==> src/rtl/prog_loader.sv <==
// ----------------------------------------------------------------------------
// prog_loader
// Loads a program into instruction memory from an asynchronous byte-wide pin
// interface while holding the processor, then releases it with a restart
// pulse once DEPTH bytes have been written.
//
// Optional feature: define PROG_LOADER_CHECKSUM_EN to require one extra
// checksum byte after the program; the 8-bit sum of all bytes must be zero
// for the load to be accepted.
//
// Ports:
//   clk        in   single clock, rising edge
//   rst        in   synchronous active-high reset
//   load_req   in   async level, high requests a load session
//   strobe_in  in   async byte strobe, rising edge marks data_in valid
//   data_in    in   program byte
//   wr_en      out  one-cycle instruction-memory write pulse
//   wr_addr    out  instruction-memory write address
//   wr_data    out  instruction-memory write data
//   cpu_hold   out  freezes the processor
//   cpu_rst    out  one-cycle processor restart pulse
//   load_done  out  a completed program is resident
//   load_err   out  last session aborted or failed its checksum
//   byte_cnt   out  bytes accepted in the current session
// ----------------------------------------------------------------------------
module prog_loader #(
    parameter int DEPTH       = 16,
    parameter int SYNC_STAGES = 2
) (
    input  logic       clk,
    input  logic       rst,
    input  logic       load_req,
    input  logic       strobe_in,
    input  logic [7:0] data_in,
    output logic       wr_en,
    output logic [3:0] wr_addr,
    output logic [7:0] wr_data,
    output logic       cpu_hold,
    output logic       cpu_rst,
    output logic       load_done,
    output logic       load_err,
    output logic [4:0] byte_cnt
);

    // Two flops is the floor for metastability protection.
    localparam int         NS       = (SYNC_STAGES < 2) ? 2 : SYNC_STAGES;
    localparam logic [4:0] LAST_IDX = 5'(DEPTH - 1);

    typedef enum logic [2:0] {
        S_IDLE = 3'd0,
        S_LOAD = 3'd1,
`ifdef PROG_LOADER_CHECKSUM_EN
        S_CHK  = 3'd2,
`endif
        S_DONE = 3'd3,
        S_ERR  = 3'd4
    } state_e;

    logic [NS-1:0] strobe_sync_q;
    logic [NS-1:0] req_sync_q;
    logic          strobe_dly_q;
    logic          strobe_evt_s;
    logic          req_s;

    state_e     state_q,     state_d;
    logic [4:0] byte_cnt_q,  byte_cnt_d;
    logic       wr_en_q,     wr_en_d;
    logic [3:0] wr_addr_q,   wr_addr_d;
    logic [7:0] wr_data_q,   wr_data_d;
    logic       cpu_hold_q,  cpu_hold_d;
    logic       cpu_rst_q,   cpu_rst_d;
    logic       load_done_q, load_done_d;
    logic       load_err_q,  load_err_d;
`ifdef PROG_LOADER_CHECKSUM_EN
    logic [7:0] sum_q,       sum_d;
`endif

    assign strobe_evt_s = strobe_sync_q[NS-1] & ~strobe_dly_q;
    assign req_s        = req_sync_q[NS-1];

    // Synchronizer chains for the pin inputs plus the strobe edge-detect delay
    always_ff @(posedge clk) begin
        if (rst) begin
            strobe_sync_q <= {NS{1'b0}};
            req_sync_q    <= {NS{1'b0}};
            strobe_dly_q  <= 1'b0;
        end else begin
            strobe_sync_q <= {strobe_sync_q[NS-2:0], strobe_in};
            req_sync_q    <= {req_sync_q[NS-2:0], load_req};
            strobe_dly_q  <= strobe_sync_q[NS-1];
        end
    end

    // Next-state, write-port and status decode
    always_comb begin
        state_d    = state_q;
        byte_cnt_d = byte_cnt_q;
        wr_en_d    = 1'b0;
        wr_addr_d  = wr_addr_q;
        wr_data_d  = wr_data_q;
`ifdef PROG_LOADER_CHECKSUM_EN
        sum_d      = sum_q;
`endif
        case (state_q)
            S_IDLE: begin
                if (req_s) begin
                    state_d    = S_LOAD;
                    byte_cnt_d = 5'd0;
`ifdef PROG_LOADER_CHECKSUM_EN
                    sum_d      = 8'd0;
`endif
                end else begin
                    state_d = S_IDLE;
                end
            end
            S_LOAD: begin
                // Abort has priority: a strobe in the same cycle is dropped.
                if (!req_s) begin
                    state_d = S_ERR;
                end else if (strobe_evt_s) begin
                    wr_en_d    = 1'b1;
                    wr_addr_d  = byte_cnt_q[3:0];
                    wr_data_d  = data_in;
                    byte_cnt_d = byte_cnt_q + 5'd1;
`ifdef PROG_LOADER_CHECKSUM_EN
                    sum_d      = sum_q + data_in;
                    if (byte_cnt_q == LAST_IDX) begin
                        state_d = S_CHK;
                    end else begin
                        state_d = S_LOAD;
                    end
`else
                    if (byte_cnt_q == LAST_IDX) begin
                        state_d = S_DONE;
                    end else begin
                        state_d = S_LOAD;
                    end
`endif
                end else begin
                    state_d = S_LOAD;
                end
            end
`ifdef PROG_LOADER_CHECKSUM_EN
            S_CHK: begin
                // Checksum byte is counted but never written to memory.
                if (!req_s) begin
                    state_d = S_ERR;
                end else if (strobe_evt_s) begin
                    byte_cnt_d = byte_cnt_q + 5'd1;
                    if ((sum_q + data_in) == 8'd0) begin
                        state_d = S_DONE;
                    end else begin
                        state_d = S_ERR;
                    end
                end else begin
                    state_d = S_CHK;
                end
            end
`endif
            S_DONE: begin
                if (!req_s) begin
                    state_d = S_IDLE;
                end else begin
                    state_d = S_DONE;
                end
            end
            S_ERR: begin
                if (req_s) begin
                    state_d    = S_LOAD;
                    byte_cnt_d = 5'd0;
`ifdef PROG_LOADER_CHECKSUM_EN
                    sum_d      = 8'd0;
`endif
                end else begin
                    state_d = S_ERR;
                end
            end
            default: begin
                state_d = S_IDLE;
            end
        endcase

        // Status flags are decoded from the next state so they register
        // alongside the state they describe.
        cpu_hold_d  = (state_d == S_LOAD) || (state_d == S_ERR)
`ifdef PROG_LOADER_CHECKSUM_EN
                      || (state_d == S_CHK)
`endif
                      ;
        load_done_d = (state_d == S_DONE);
        load_err_d  = (state_d == S_ERR);
        cpu_rst_d   = (state_d == S_DONE) && (state_q != S_DONE);
    end

    // State and registered output update
    always_ff @(posedge clk) begin
        if (rst) begin
            state_q     <= S_IDLE;
            byte_cnt_q  <= 5'd0;
            wr_en_q     <= 1'b0;
            wr_addr_q   <= 4'd0;
            wr_data_q   <= 8'd0;
            cpu_hold_q  <= 1'b0;
            cpu_rst_q   <= 1'b0;
            load_done_q <= 1'b0;
            load_err_q  <= 1'b0;
`ifdef PROG_LOADER_CHECKSUM_EN
            sum_q       <= 8'd0;
`endif
        end else begin
            state_q     <= state_d;
            byte_cnt_q  <= byte_cnt_d;
            wr_en_q     <= wr_en_d;
            wr_addr_q   <= wr_addr_d;
            wr_data_q   <= wr_data_d;
            cpu_hold_q  <= cpu_hold_d;
            cpu_rst_q   <= cpu_rst_d;
            load_done_q <= load_done_d;
            load_err_q  <= load_err_d;
`ifdef PROG_LOADER_CHECKSUM_EN
            sum_q       <= sum_d;
`endif
        end
    end

    assign wr_en     = wr_en_q;
    assign wr_addr   = wr_addr_q;
    assign wr_data   = wr_data_q;
    assign cpu_hold  = cpu_hold_q;
    assign cpu_rst   = cpu_rst_q;
    assign load_done = load_done_q;
    assign load_err  = load_err_q;
    assign byte_cnt  = byte_cnt_q;

endmodule
==> config.mk <==
export PLATFORM = asap7
export DESIGN_NAME = prog_loader
export DESIGN_NICKNAME = d
export VERILOG_FILES = /design/src/rtl/prog_loader.sv
export SDC_FILE = /design/constraint.sdc
export NUM_CORES = 1
export LEC_CHECK = 0
export BUFFER_PORTS_ARGS = -buffer_cell BUFx3_ASAP7_75t_R
export CORE_MARGIN = 3
export CORE_UTILIZATION = 40
export CORNER = BC
export DETAILED_ROUTE_END_ITERATION = 7
export GPL_TIMING_DRIVEN = 0
export SETUP_SLACK_MARGIN = 40.0
export SKIP_LAST_GASP = 1
export SYNTH_ARGS = -nofsm -noshare
export SYNTH_HDL_FRONTEND = slang
export SYNTH_SLANG_ARGS = --single-unit
==> constraint.sdc <==
# times in ps, capacitances in fF
create_clock -name clk -period 210 [get_ports clk]
set_clock_uncertainty 5 [all_clocks]
set_input_delay 42 -clock clk [delete_from_list [all_inputs] [get_ports clk]]
set_output_delay 42 -clock clk [all_outputs]
set_load 10 [all_outputs]
==> impl_results.md, run 1 <==
- Clock-pin slew on the worst setup and hold paths: 36 ps
- Antenna-violating nets left: 0
- GPL Wtd Cong: 0.4824
- TritonCTS Buffers: 3
- Syn_area_per_cell: 0.1335 um^2
- WL M2: 147 um
- M4 routed WL: 62 um
- Worst reg2reg startpoint: byte_cnt[1]
- Worst Min Path Start: load_req
- Max Cap Violations: 0
- Critical Path AT: 122 ps
- Worst setup margin: 40.73 ps
- Largest net degree at the start of global routing: 16
- PD cells: 13170 nW/um^2
- H-tree depth: 1
- Post-Syn Area: 17.76 um^2
- DP HPWL: 334.5 um
- Detailed Route Iter0 Violations: 66
- Hold Vio Cnt, Final: 0
- Yosys warnings: 1
- Root Driver: BUFx2
- Startpoint types: register
- Adder-Cell Fraction of Synth Area: 0%
- Fillers: 210
- TritonRoute pass-1 iters: 2
- Synthesized instance count: 133
- # rows: 23
- Peak supply drop: 4.285 mV
- Main combinational cell family by area after synthesis: simple AND/OR/NAND/NOR gates
- XOR/XNOR Fraction of Synth Area: 0.9031%
- Worst hold slack: 5.612 ps
- Post-Synthesis Net Count: 145
- Reg2Reg Capture Point: byte_cnt[4]
- Core area: 40.91 um^2
- Place WS: 25.82 ps
- Final Max Slew Viols: 0
- Leakage: 18.97 nW
- Post-synthesis compound-gate area fraction: 17.08%
- Commonest cells after routing, fill and taps aside: BUFx3, DFFHQNx1, INVx1, OR3x1, OA211x2
- Fin Setup TNS: 0 ps
- Die Width: 12.66 um
- DRC violations left: 0
- Initial Util: 43.41%
- Skew-Pair Late Insertion Delay: 38 ps
- Wire per inst: 1.889 um
- WL M3: 210 um
- F_max: 5.908 GHz
- RSZ-0062 raised after global routing: yes
- Post-Layout Cell Count: 234
- Flop-to-flop setup slack: 42 ps
- First-pass GRT wire length: 676 um
- Seq/Total Area, Yosys: 45.98%
- Layout area overhead: 39.25%
- Tot GR Track Use: 3.254%
- Hold buffer count at cts: 0
- Drt total wl: 442 um
- Critical Path Sink Type: output port
- Nets: 201
- Crit share post-route: 80.61%
- Fin crit period: 169.3 ps
- Yosys cell types: 30
- Final setup violation count: 0
- Vias in the first global route: 1323
- CTS tree: built
- Total gr overflow: 0
- Req. time, crit path: 163 ps
- Flops & latches, synth: 28
- Most common cell after layout, fill and taps aside: BUFx3
- Share of cells above drive strength 1: 55.85%
- Status: completed
- Worst hold path type: in2reg
- Critical Path Start: byte_cnt[2]
- Die area: 160.4 um^2
- Clock Tree Buf Depth: 2
- Simple-gate area share of the yosys netlist: 24.55%
- Actual slew at the worst max-slew pin: 35.84 ps
- Vias per cell: 5.987
- Top-level I/O count: 34
- Chip height: 12.66 um
- Setup CP Type: reg2out
- Worst hold endpoint: req_sync_q[0]
- Inserted Diodes: 0
- Sink Count: 28
- R2R depth: 5
- IO buf count: 32
- Vias post-DR: 1401
- Placed Cells: 211
- Crit-path max FO: 4
- Final core utilization: 60.44%
- Relative slew slack: 88.80%
- Hold Path Stages: 2
-- flip-flops by register name, summed over array words and instances, names as in the netlist --
register,flops
cpu_hold,1
strobe_dly_q,1
wr_data,8
wr_addr,4
state_q,1
load_done,1
byte_cnt,5
req_sync_q,2
wr_en,1
load_err,1
cpu_rst,1
strobe_sync_q,2
-- timing repair --
action	4_1_cts	5_1_grt
setup endpoints to repair	19	14
pin swaps	1	2
gates resized for setup	11	17
cloned	0	1
setup buffers	13	5
-- through the flow --
step / power, W / area, um^2
2_1_floorplan: 0.0002289 / 17.79
3_3_place_gp: 0.0002375 / 21.93
3_5_place_dp: 0.0002378 / 21.93
4_1_cts: 0.0003249 / 23.69
5_1_grt: 0.0003330 / 24.73
6_report: 0.0003257 / 24.73
-- Yosys cell counts (all sizes together) --
library cell | instances | area, um^2
AND3 | 4 | 0.3645
BUF | 8 | 0.8165
OR2 | 2 | 0.1750
INV | 27 | 1.225
XOR2 | 1 | 0.1604
AO21 | 3 | 0.2624
AO22 | 1 | 0.1312
OA211 | 12 | 1.400
OA21 | 2 | 0.2041
OA31 | 1 | 0.2187
AND2 | 5 | 0.4374
NOR2 | 8 | 0.6998
AO31 | 2 | 0.4666
OAI21 | 1 | 0.1166
OR3 | 13 | 1.137
AND5 | 1 | 0.1166
AND4 | 5 | 0.5249
OR5 | 2 | 0.2333
NAND2 | 2 | 0.2333
AO211 | 1 | 0.2333
DFFHQN | 28 | 8.165
OR4 | 4 | 0.4374
-- worst max-delay path: stages, from the launching register on --
cell      delay (ps)
DFFHQNx1          52
INVx2             13
BUFx6f            17
-- power breakdown --
part | switching, W | internal (W)
Sequential | 0.00000169 | 0.000202
Combinational | 0.0000142 | 0.0000142
Clock | 0.0000620 | 0.0000311
Total | 0.0000779 | 0.000248
-- area by class of cell --
class	count	area (um^2)	area share [%]
Sequential cell	28	8.209	33.20
Multi-Input combinational cell	70	7.611	30.78
Tap cell	46	1.341	5.425
Timing Repair Buffer	51	4.972	20.11
Buffer	8	0.8894	3.597
Clock buffer	4	0.3353	1.356
Inverter	27	1.371	5.542
-- kinds of logic after synthesis --
logic type / count (synthesis)
XOR/XNOR: 1
AND/OR/NAND/NOR: 46
flip-flops: 28
buffers and inverters: 35
AO/OA/AOI/OAI: 23
-- how the worst max path moves through the flow --
| stage | to | slack (ps) | cells past startpoint |
|---|---|---|---|
| floorplan | byte_cnt[3] | 23 | 5 |
| finish | byte_cnt[2] | 41 | 2 |
| global placement | wr_data[5] | 26 | 5 |
| detailed placement | wr_data[5] | 26 | 5 |
| CTS | byte_cnt[1] | 36 | 2 |
| global route | byte_cnt[2] | 36 | 2 |
-- per-layer routing --
metal / GRT usage [%] / part of all wire (%) / vias up
M7: 0 / 0 / -
M5: 1.091 / 4.8 / 0
M6: 0 / 0 / 0
M3: 6.436 / 48 / 83
M1: - / - / 557
M4: 2.512 / 14 / 21
M2: 5.882 / 33 / 740
Power figures use the tool's default switching activity.
==> inputs of run 2 (changes only) <==
- clock period: 210 -> 170 ps (I/O delays scaled with it)
==> run 2 against run 1 <==
  * Global-route usage is 0.29 points higher
  * Largest power group unchanged
  * Total power is 23% higher
  * Sequential cell count stayed put
  * Sequential share of layout area is 2.8 points lower
  * Cell area is 9.1% higher
  * Non-clock buffer count is 11 higher
  * Critical path type is now reg2reg
==> impl_results.md, run 2 (synthesis gave the netlist of run 1 again) <==
- First-pass GRT wire length: 726 um
- Detailed Route Iter0 Violations: 67
- Fin crit period: 166.7 ps
- Wire per inst: 1.898 um
- Crit-path max FO: 9
- Setup CP Type: reg2reg
- Startpoint types: register
- Drt total wl: 465 um
- Skew-Pair Late Insertion Delay: 40 ps
- Vias post-DR: 1401
- Hold Vio Cnt, Final: 0
- Vias per cell: 5.718
- Die area: 160.4 um^2
- CP max stage delay: 53 ps
- Clock-pin slew on the worst setup and hold paths: 38 ps
- Crit share post-route: 98.04%
- Worst hold slack: 7.869 ps
- Top-level I/O count: 34
- Root Driver: BUFx2
- Sink Count: 28
- Initial Util: 43.41%
- RSZ-0062 raised after global routing: yes
- Max Cap Violations: 0
- TritonRoute pass-1 iters: 3
- Critical Path AT: 202 ps
- Inserted Diodes: 0
- Delay-heaviest family, CP: flip-flops
- Layout area overhead: 51.89%
- CTS tree: built
- H-tree depth: 1
- Crit-path slowest cell: DFFHQNx2
- DRC violations left: 0
- TritonCTS Buffers: 3
- PD cells: 14800 nW/um^2
- Critical Path Sink Type: register
- Placed Area: 22.02 um^2
- Status: completed
- Vias in the first global route: 1389
- IO buf count: 32
- Largest net degree at the start of global routing: 17
- Commonest cells after routing, fill and taps aside: BUFx3, BUFx6f, DFFHQNx1, INVx1, OR3x1
- Final setup violation count: 0
- DP HPWL: 322.5 um
- CP cell instances: INVx4 -> OR4x2 -> BUFx6f -> BUFx6f -> AO21x1 -> AO22x1
- Clock Tree Buf Depth: 2
- Worst hold path type: in2reg
- Total gr overflow: 0
- Chip height: 12.66 um
- Core area: 40.91 um^2
- Crit-path most repeated cell: BUFx6f
- GPL Wtd Cong: 0.4765
- Die Width: 12.66 um
- Nets: 212
- Share of cells above drive strength 1: 59.80%
- Final Cell Area: 26.97 um^2
- Leakage: 22.78 nW
- Relative slew slack: 88.04%
- Peak supply drop: 5.129 mV
- Antenna-violating nets left: 0
- Max FFs per register: 8
- CP bufs+invs: 3
- Most common cell after layout, fill and taps aside: BUFx3
- Actual slew at the worst max-slew pin: 38.28 ps
- Req. time, crit path: 205 ps
- Tot GR Track Use: 3.539%
- Final Max Slew Viols: 0
- # rows: 23
- F_max: 6.000 GHz
run 2: path summary, 6_finish.rpt:
kind	start	endpoint	slack, ps	cells after the start
min	load_req	req_sync_q[0]	8	3
max reg2reg	load_err	byte_cnt[0]	3	6
max	load_err	byte_cnt[0]	3	6
min reg2reg	req_sync_q[0]	req_sync_q[1]	30	1
run 2: worst register-to-register path, stage by stage (launching register included):
cell and delay (ps):
DFFHQNx2 53, INVx4 7, OR4x2 34, BUFx6f 17
BUFx6f 13, AO21x1 17, AO22x1 20
run 2: through the flow:
stage / TNS (ps) / worst slack (ps) / total power [W] / std cells / utilization [%]
after CTS: 0 / 0.5153 / 0.0004006 / 242 / 64.79
after detailed placement: -95.58 / -11.77 / 0.0002941 / 211 / 53.81
after global routing: -5.186 / -1.316 / 0.0004069 / 245 / 65.93
after global placement: -83.18 / -10.65 / 0.0002937 / 211 / 53.81
after floorplan: -108.6 / -16.64 / 0.0002831 / 133 / -
final: 0 / 3.336 / 0.0003991 / 245 / 65.93
run 2: power breakdown:
| part | internal [W] | total, W | switching (W) |
|---|---|---|---|
| Clock | 0.0000281 | 0.000109 | 0.0000807 |
| Sequential | 0.000250 | 0.000252 | 0.00000207 |
| Combinational | 0.0000197 | 0.0000380 | 0.0000183 |
run 2: area by class of cell:
cell class | count | area (um^2)
well taps | 46 | 1.341
repair buffers | 62 | 7.130
plain buffers | 8 | 0.9623
clock inverters | 1 | 0.07290
inverters | 27 | 1.429
clock buffers | 3 | 0.2187
flip-flops and latches | 28 | 8.209
multi-input cells | 70 | 7.611
fillers | 217 | 13.94
run 2: timing repair:
item	CTS	global route
setup endpoints to repair	44	45
pin swaps	6	4
gates cloned	1	0
setup buffers	23	3
hold buffers	3	0
hold endpoints to repair	6	0
gates resized for setup	63	7
run 2: metal layers:
layer / routed length [um] / vias to the layer above / part of all wire (%) / track usage [%]
M7: 0 / - / 0 / 0
M6: 0 / 0 / 0 / 0
M5: 17 / 0 / 3.7 / 1.017
M4: 56 / 24 / 12 / 2.732
M3: 231 / 60 / 50 / 7.213
M2: 159 / 738 / 34 / 6.301
M1: - / 579 / - / -
